--- src/rtl/uart_tx_buffer.sv ---
// uart_tx_buffer: 128-byte bus-written FIFO draining into an 8N1 UART serializer.
// Latency: push at edge N -> pop at N+1 -> start bit on uart_tx_o from N+2; status data one cycle after the read.
// Backpressure: none towards the bus; pushes while full are dropped and tx_buf_access_o stays low.
module uart_tx_buffer #(
    parameter int unsigned CLKS_PER_BIT = 16
) (
    input  logic        clk,
    input  logic        rst_n_i,
    input  logic [31:0] addr_i,
    input  logic [31:0] wdata_i,
    input  logic        buf_rnw_i,
    output logic [31:0] rdata_o,
    output logic        tx_buffer_full_o,
    output logic        tx_buffer_empty_o,
    output logic        tx_buf_access_o,
    output logic        uart_tx_o,
    output logic        tx_busy_o
);
    typedef enum logic [1:0] {IDLE, START, DATA, STOP} tx_state_t;

    logic [7:0]  mem [128];
    logic [7:0]  wr_ptr;
    logic [7:0]  rd_ptr;
    logic [7:0]  fifo_cnt;
    logic        sel;
    logic        push_vld;
    logic        stat_rd;
    logic        pop;
    logic        bit_done;
    tx_state_t   state;
    tx_state_t   state_nxt;
    logic [15:0] bit_cnt;
    logic [2:0]  bit_idx;
    logic [7:0]  shift_dat;
    logic        unused_bits;

    assign sel               = (addr_i[18:16] == 3'h2);
    assign tx_buffer_full_o  = (rd_ptr[6:0] == wr_ptr[6:0]) && (rd_ptr[7] ^ wr_ptr[7]);
    assign tx_buffer_empty_o = (rd_ptr == wr_ptr);
    assign push_vld          = sel && !buf_rnw_i && !tx_buffer_full_o;
    assign stat_rd           = sel && buf_rnw_i;
    assign tx_buf_access_o   = push_vld || stat_rd;
    assign fifo_cnt          = wr_ptr - rd_ptr;
    assign bit_done          = (bit_cnt == 16'(CLKS_PER_BIT - 1));
    assign tx_busy_o         = (state != IDLE);
    assign unused_bits       = ^{addr_i[31:19], addr_i[15:0], wdata_i[31:8]};

    // Storage is deliberately left out of reset; pointers alone define validity.
    always_ff @(posedge clk) begin
        if (push_vld) begin
            mem[wr_ptr[6:0]] <= wdata_i[7:0];
        end
    end

    always_ff @(posedge clk or negedge rst_n_i) begin
        if (!rst_n_i) begin
            wr_ptr  <= 8'd0;
            rd_ptr  <= 8'd0;
            rdata_o <= 32'h0;
        end else begin
            if (push_vld) wr_ptr <= wr_ptr + 8'd1;
            if (pop)      rd_ptr <= rd_ptr + 8'd1;
            rdata_o <= stat_rd ? {24'h0, fifo_cnt} : 32'h0;
        end
    end

    always_comb begin
        state_nxt = state;
        pop       = 1'b0;
        case (state)
            IDLE: begin
                if (!tx_buffer_empty_o) begin
                    pop       = 1'b1;
                    state_nxt = START;
                end
            end
            START: begin
                if (bit_done) state_nxt = DATA;
            end
            DATA: begin
                if (bit_done && (bit_idx == 3'd7)) state_nxt = STOP;
            end
            STOP: begin
                // Chain straight into the next start bit so back-to-back frames have no gap.
                if (bit_done) begin
                    if (!tx_buffer_empty_o) begin
                        pop       = 1'b1;
                        state_nxt = START;
                    end else begin
                        state_nxt = IDLE;
                    end
                end
            end
            default: state_nxt = IDLE;
        endcase
    end

    always_ff @(posedge clk or negedge rst_n_i) begin
        if (!rst_n_i) begin
            state     <= IDLE;
            bit_cnt   <= 16'd0;
            bit_idx   <= 3'd0;
            shift_dat <= 8'd0;
            uart_tx_o <= 1'b1;
        end else begin
            state <= state_nxt;

            if ((state_nxt != state) || bit_done || (state == IDLE)) bit_cnt <= 16'd0;
            else                                                       bit_cnt <= bit_cnt + 16'd1;

            if (state != DATA)  bit_idx <= 3'd0;
            else if (bit_done)  bit_idx <= bit_idx + 3'd1;

            if (pop)                             shift_dat <= mem[rd_ptr[6:0]];
            else if ((state == DATA) && bit_done) shift_dat <= {1'b0, shift_dat[7:1]};

            // Line level follows the current state, one cycle behind the state register.
            case (state)
                START:   uart_tx_o <= 1'b0;
                DATA:    uart_tx_o <= shift_dat[0];
                default: uart_tx_o <= 1'b1;
            endcase
        end
    end
endmodule

--- config.mk ---
export PLATFORM = asap7
export DESIGN_NAME = uart_tx_buffer
export DESIGN_NICKNAME = d
export VERILOG_FILES = /design/src/rtl/uart_tx_buffer.sv
export SDC_FILE = /design/constraint.sdc
export NUM_CORES = 1
export LEC_CHECK = 0
export BUFFER_PORTS_ARGS = -buffer_cell BUFx2_ASAP7_75t_R
export CORE_AREA = 1 1 44.4 44.6
export CORNER = BC
export CTS_BUF_LIST = BUFx4_ASAP7_75t_R
export DETAILED_ROUTE_END_ITERATION = 12
export DIE_AREA = 0 0 45.4 45.6
export GPL_ROUTABILITY_DRIVEN = 0
export HOLD_SLACK_MARGIN = 12.0
export PLACE_DENSITY = 0.57
export RECOVER_POWER = 50
export SLEW_MARGIN = 20
export SYNTH_ARGS = -nofsm -noshare
export SYNTH_HDL_FRONTEND = slang
export SYNTH_SLANG_ARGS = --single-unit
--- constraint.sdc ---
# times in ps, capacitances in fF
create_clock -name clk -period 823 [get_ports clk]
set_clock_uncertainty 5 [all_clocks]
set_input_delay 123.45 -clock clk [delete_from_list [all_inputs] [get_ports clk]]
set_output_delay 123.45 -clock clk [all_outputs]
set_load 0.5 [all_outputs]
==> results of run 1 <==
==> cell families after synthesis <==
family	count (synthesis)	synth area share, %
compound gates	1819	24.9
xor+xnor	29	0.625
fa+ha+maj	10	0.205
other cells	2	0.0117
buf+inv	854	7.78
flops	1078	42.7
simple gates	1957	23.8
==> worst paths after layout <==
| kind | to | slack [ps] |
|---|---|---|
| worst max-delay path | shift_dat[6]$_DFFE_PN0P_ | 215 |
| worst min-delay path | mem[40][2]$_DFFE_PP_ | 33 |
| worst max register to register | shift_dat[6]$_DFFE_PN0P_ | 215 |
| worst min register to register | mem[40][2]$_DFFE_PP_ | 33 |
| max in group asynchronous | uart_tx_o$_DFF_PN1_ | 698 |
| min in group asynchronous | bit_cnt[15]$_DFF_PN0_ | 52 |
==> per-stage QoR <==
stage	hold WS, ps	instances	util [%]	area [µm²]	total power, mW
floorplan	31.6	5825	-	750	2.50
global placement	32.8	5744	38.4	724	2.56
detailed placement	33.2	5744	38.4	724	2.56
CTS	22.1	6055	40.1	755	4.09
global route	22.2	6062	40.0	754	4.17
finish	33.2	6062	40.0	754	4.07
==> registers in the layout (all words and copies together), names as in the netlist <==
signal	count
rdata_o	8
wr_ptr	8
bit_idx	3
uart_tx_o	1
bit_cnt	16
state	2
mem	1024
shift_dat	8
rd_ptr	8
==> layer usage <==
layer	part of all wire [%]	wire [µm]	GRT usage, %
M2	43	7880	26.1
M3	46	8490	19.7
M4	8.5	1550	2.39
M5	1.9	356	1.81
M6	0	0	0
M7	0	0	0
==> cell type report <==
class                   instances  area share, %
multi-input cells            3815           48.6
flip-flops and latches       1078           42.3
clock buffers                 288           3.90
inverters                     289           1.68
well taps                     403           1.56
repair buffers                 88           1.29
tie cells                      78          0.453
clock inverters                23          0.217
==> layout by cell type, fill, tap and decap left out, drive strengths merged, types with 3 or more instances in the layout <==
master and instances:
BUF 376, OA21 644, AND4 9, OAI21 31, MAJ 7, TIEHI 54
AO222 13, AO32 7, NAND2 984, OR5 7, XNOR2 18, AOI211 5
TIELO 24, AO221 42, OA33 12, OR2 32, NOR2 204, OR4 27
AOI21 9, AND3 288, AOI221 3, NOR3 5, AO22 52, XOR2 11
AO21 719, OR3 101, FA 3, INV 312, DFFASRHQN 54, OAI22 3
DFFHQN 1024, AND2 298, OA211 273
==> critical path, stage by stage (launching register included) <==
cell and delay (ps):
DFFASRHQNx1 95, INVx1 120, BUFx2 83, BUFx3 53, AO21x1 25, AO222x2 32
OR4x1 28, OA211x2 34, OAI21x1 12, OA21x2 19, AO21x1 13
==> report_power, final <==
part	total, mW	switching (mW)	internal [mW]
Sequential	2.09	0.0449	2.04
Clock	1.58	0.745	0.835
Combinational	0.399	0.255	0.144
Total	4.07	1.04	3.02
==> results.json, run 1 <==
{
  "placeableCoreArea_mm2": 0.00188,
  "core.rowCount": 161,
  "post-route-drc-count": 0,
  "cts-buffers-inserted": 187,
  "postSynth.asyncResetShare_pct": 5.01,
  "drtIter0Drc": 970,
  "irDropWorstVdd_uv": 2320,
  "worst_r2r_path_depth": 10,
  "clock_path_buffers": 3,
  "layout-area-overhead-vs-synth_pct": 0.971,
  "track_usage_pct": 10.2,
  "htree_num_levels": 4,
  "synth_largest_area_cell": "DFFHQNx1",
  "antenna_left": 0,
  "critical_path_arrival_ps": 687,
  "grt_pass1_vias": 43100,
  "endpoint_kind": "flop",
  "start_kind": "flop",
  "post-cts-setup-buffers": 0,
  "outcome": "completed",
  "synth.most_common_cell": "DFFHQNx1",
  "floorplan.die.height_um": 45.6,
  "worstSkewPairLatency_ps": 101,
  "final-seq-area_um2": 319,
  "post-place-ws_ps": 343,
  "synth-main-ff-cell": "DFFHQNx1",
  "timing.final.setup_violations": 0,
  "hold-path-cell-count": 1,
  "critPathRequiredTime_ps": 902,
  "drv_slew": 0,
  "yosys-top-cells-area": "DFFHQNx1 40%, NAND2x1 11%, OA21x2 8.8%",
  "dr_total_vias": 51100,
  "path_clk_slew_ps": 15,
  "leakagePower_nw": 538,
  "synth.cell_area_um2": 747,
  "clock_sinks": 1078,
  "final_antenna_diode_count": 0,
  "layout.nets": 5607,
  "worst_slew_margin_rel_pct": 5.56,
  "post-synth-top-area-fraction_pct": 40.0,
  "hpwlAfterDp_um": 10400,
  "tritoncts_clock_tree": "built",
  "ctsResizeCount": 0,
  "synth_unique_cells": 50,
  "pin_count_of_the_biggest_net_entering_global_routing": 137,
  "synth.avg_cell_area_um2": 0.130,
  "setup_repair_after_global_routing_missed_its_margin": "false",
  "ctsRootBufferMaster": "BUFx4",
  "postCtsHoldBufs": 0,
  "vias_per_cell": 8.42,
  "io_buffer_count": 26,
  "timing.critical_path.from": "rd_ptr[0]$_DFFE_PN0P_",
  "cellPowerDensity_mw_per_mm2": 5400,
  "die_x_um": 45.4,
  "gr-total-overflow": 0,
  "detail_route.first_pass.iterations": 4,
  "critical_path.max_fanout": 49,
  "fin_tns_setup_ps": 0,
  "boundaryPins": 104,
  "tightestPinTransition_ps": 302,
  "total_area_of_multi_input_combinational_cells_um2": 366,
  "finalWorstPathRequiredPeriod_ps": 608,
  "fmaxAchievable_mhz": 1640,
  "timing.final.crit_share_pct": 73.9,
  "ys_warn_count": 1,
  "avgRoutedWirePerCell_um": 3.02,
  "synth-seq-area-share_pct": 42.7,
  "grt_first_pass_wirelength_um": 26400,
  "hold_path_class": "reg -> reg",
  "filler_cell_count": 9017,
  "timing_hold_violations_final": 0,
  "totalWireLength_um": 18300,
  "post_route_cells_drive_above_1_share_pct": 30.9,
  "min-delay-start": "mem[40][2]$_DFFE_PP_",
  "ys_ff_latch": 1078,
  "cap_viol_max_count": 0,
  "layout_setup_ws_ps": 215,
  "dieArea_mm2": 0.00207,
  "postSynthCellCount": 5749,
  "timing.rr.start": "rd_ptr[0]$_DFFE_PN0P_",
  "most_used_standard_cells_in_the_synthesized_netlist": "1024 x DFFHQNx1, 917 x NAND2x1, 719 x AO21x1",
  "timing_worst_setup_path_type": "reg -> reg",
  "starting_density_of_the_core_pct": 39.6
}
Note: power is estimated with default switching activity, not from simulation.
==> run 2: changes to the inputs <==
- clock period: 823 -> 630 ps (I/O delays scaled with it)
==> run 2 against run 1 <==
Via count fell by 1.0%. Clock power rose by 29%. Fmax rose by 26%. Hold slack got worse by 8.1 ps. Clock-buffer cell count did not move. Power rose by 30%. Largest cell class unchanged. Largest power group unchanged.
==> results.json, run 2 (synthesis gave the netlist of run 1 again) <==
{
  "endpoint_kind": "flop",
  "outcome": "completed",
  "fmaxAchievable_mhz": 2070,
  "timing_worst_setup_path_type": "reg -> reg",
  "hold_path_class": "in -> async",
  "io_buffer_count": 26,
  "start_kind": "flop",
  "totalPowerFinal_mw": 5.29,
  "cellPowerDensity_mw_per_mm2": 7010,
  "drv_slew": 0,
  "cp_max_stage_cell": "DFFASRHQNx1",
  "clock_path_buffers": 3,
  "starting_density_of_the_core_pct": 39.6,
  "layout-area-overhead-vs-synth_pct": 1.09,
  "ctsRootBufferMaster": "BUFx4",
  "highest_cell_delay_on_the_worst_timing_path_ps": 81,
  "timing.final.crit_share_pct": 76.7,
  "largest_register_ffs": 1024,
  "hpwlAfterDp_um": 10800,
  "ctsResizeCount": 0,
  "route.m3.wl_um": 8620,
  "clock_sinks": 1078,
  "core.rowCount": 161,
  "post-place-ws_ps": 209,
  "path_clk_slew_ps": 14,
  "dr_total_vias": 50600,
  "fin_tns_setup_ps": 0,
  "critical_path_arrival_ps": 574,
  "leakagePower_nw": 540,
  "tritoncts_clock_tree": "built",
  "drtIter0Drc": 1073,
  "tightestPinTransition_ps": 245,
  "timing_hold_violations_final": 0,
  "htree_num_levels": 4,
  "cap_viol_max_count": 0,
  "antenna_left": 0,
  "gr-total-overflow": 0,
  "finalWorstPathRequiredPeriod_ps": 483,
  "avgRoutedWirePerCell_um": 3.04,
  "totalWireLength_um": 18500,
  "placeableCoreArea_mm2": 0.00188,
  "worst_slew_margin_rel_pct": 23.5,
  "die_x_um": 45.4,
  "post_route_cells_drive_above_1_share_pct": 31.0,
  "floorplan.die.height_um": 45.6,
  "detail_route.wirelength.m2_um": 7790,
  "layout.nets": 5627,
  "vias_per_cell": 8.32,
  "detail_route.first_pass.iterations": 4,
  "critical_path.max_fanout": 43,
  "cts-buffers-inserted": 186,
  "fin_util_pct": 40.0,
  "grt_pass1_vias": 43300,
  "timing.critical_path.buf_inv": 2,
  "final_antenna_diode_count": 0,
  "critPathRequiredTime_ps": 721,
  "layout_setup_ws_ps": 147,
  "track_usage_pct": 10.4,
  "dieArea_mm2": 0.00207,
  "post-route-drc-count": 0,
  "setup_repair_after_global_routing_missed_its_margin": "false",
  "timing.critical_path.max_delay_family": "buffers and inverters",
  "timing.final.setup_violations": 0,
  "boundaryPins": 104,
  "crit_path_cells": "INVx1 > BUFx2 > OA211x2 > OR3x1 > AND3x1 > OR5x1 > AND3x1 > OR3x1 > OA211x2",
  "pin_count_of_the_biggest_net_entering_global_routing": 115,
  "layout_commonest_cell": "DFFHQNx1",
  "wl_m4_um": 1660,
  "fin_worst_hold_slack_ps": 25.2,
  "layout.cells.most_common_list": "1024 x DFFHQNx1, 956 x NAND2x1, 719 x AO21x1",
  "worstSkewPairLatency_ps": 100,
  "irDropWorstVdd_uv": 3110,
  "grt_first_pass_wirelength_um": 26700
}
==> run 2: cell count changes in the layout (fill, tap and decap cells not counted), sizes merged <==
| cell | change |
|---|---|
| INV | -6 |
| BUF | +21 |
==> run 2: layer usage <==
| layer | track usage, % | part of all wire [%] |
|---|---|---|
| M2 | 26.0 | 42 |
| M3 | 20.1 | 47 |
| M4 | 2.68 | 9.0 |
| M5 | 1.97 | 2.2 |
| M6 | 0 | 0 |
| M7 | 0 | 0 |
==> run 2: worst paths after layout <==
path                                        from                       end  slack, ps  cells past startpoint
max                        rd_ptr[1]$_DFFE_PN0P_  shift_dat[1]$_DFFE_PN0P_        147                      9
min                                      rst_n_i      bit_cnt[2]$_DFF_PN0_         25                      1
max reg2reg                rd_ptr[1]$_DFFE_PN0P_  shift_dat[1]$_DFFE_PN0P_        147                      9
min reg2reg                 mem[40][2]$_DFFE_PP_      mem[40][2]$_DFFE_PP_         33                      1
max in group asynchronous                rst_n_i       uart_tx_o$_DFF_PN1_        531                      1
min in group clk                      addr_i[18]      rdata_o[5]$_DFF_PN0_         28                      4
==> run 2: metrics by stage <==
step | cells | area (µm²)
floorplan | 5825 | 750
global placement | 5763 | 726
global route | 6077 | 755
CTS | 6074 | 757
detailed placement | 5764 | 726
finish | 6077 | 755
==> run 2: cell type report <==
class	instances	area, µm²
Fill cell	9026	1130
Sequential cell	1078	319
Inverter	289	12.8
Clock inverter	17	1.18
Tie cell	78	3.41
Timing Repair Buffer	109	11.1
Clock buffer	288	29.4
Multi-Input combinational cell	3815	366
Tap cell	403	11.8
==> run 2: report_power, final <==
part / switching, mW / internal, mW
clock network: 0.959 / 1.09
registers: 0.0585 / 2.67
logic: 0.328 / 0.193
==> run 2: worst register-to-register path, delay by kind of cell (launching register included) <==
kind | cells | stage delay (ps)
compound gates | 2 | 132
buf+inv | 2 | 153
flops | 1 | 81
simple gates | 5 | 107
==> run 2: what timing repair did <==
| action | in CTS | in global routing |
|---|---|---|
| hold buffers | 5 | 0 |
| hold endpoints to repair | 8 | 0 |
| endpoints found under the setup margin | 0 | 0 |
| setup buffers | 0 | 0 |
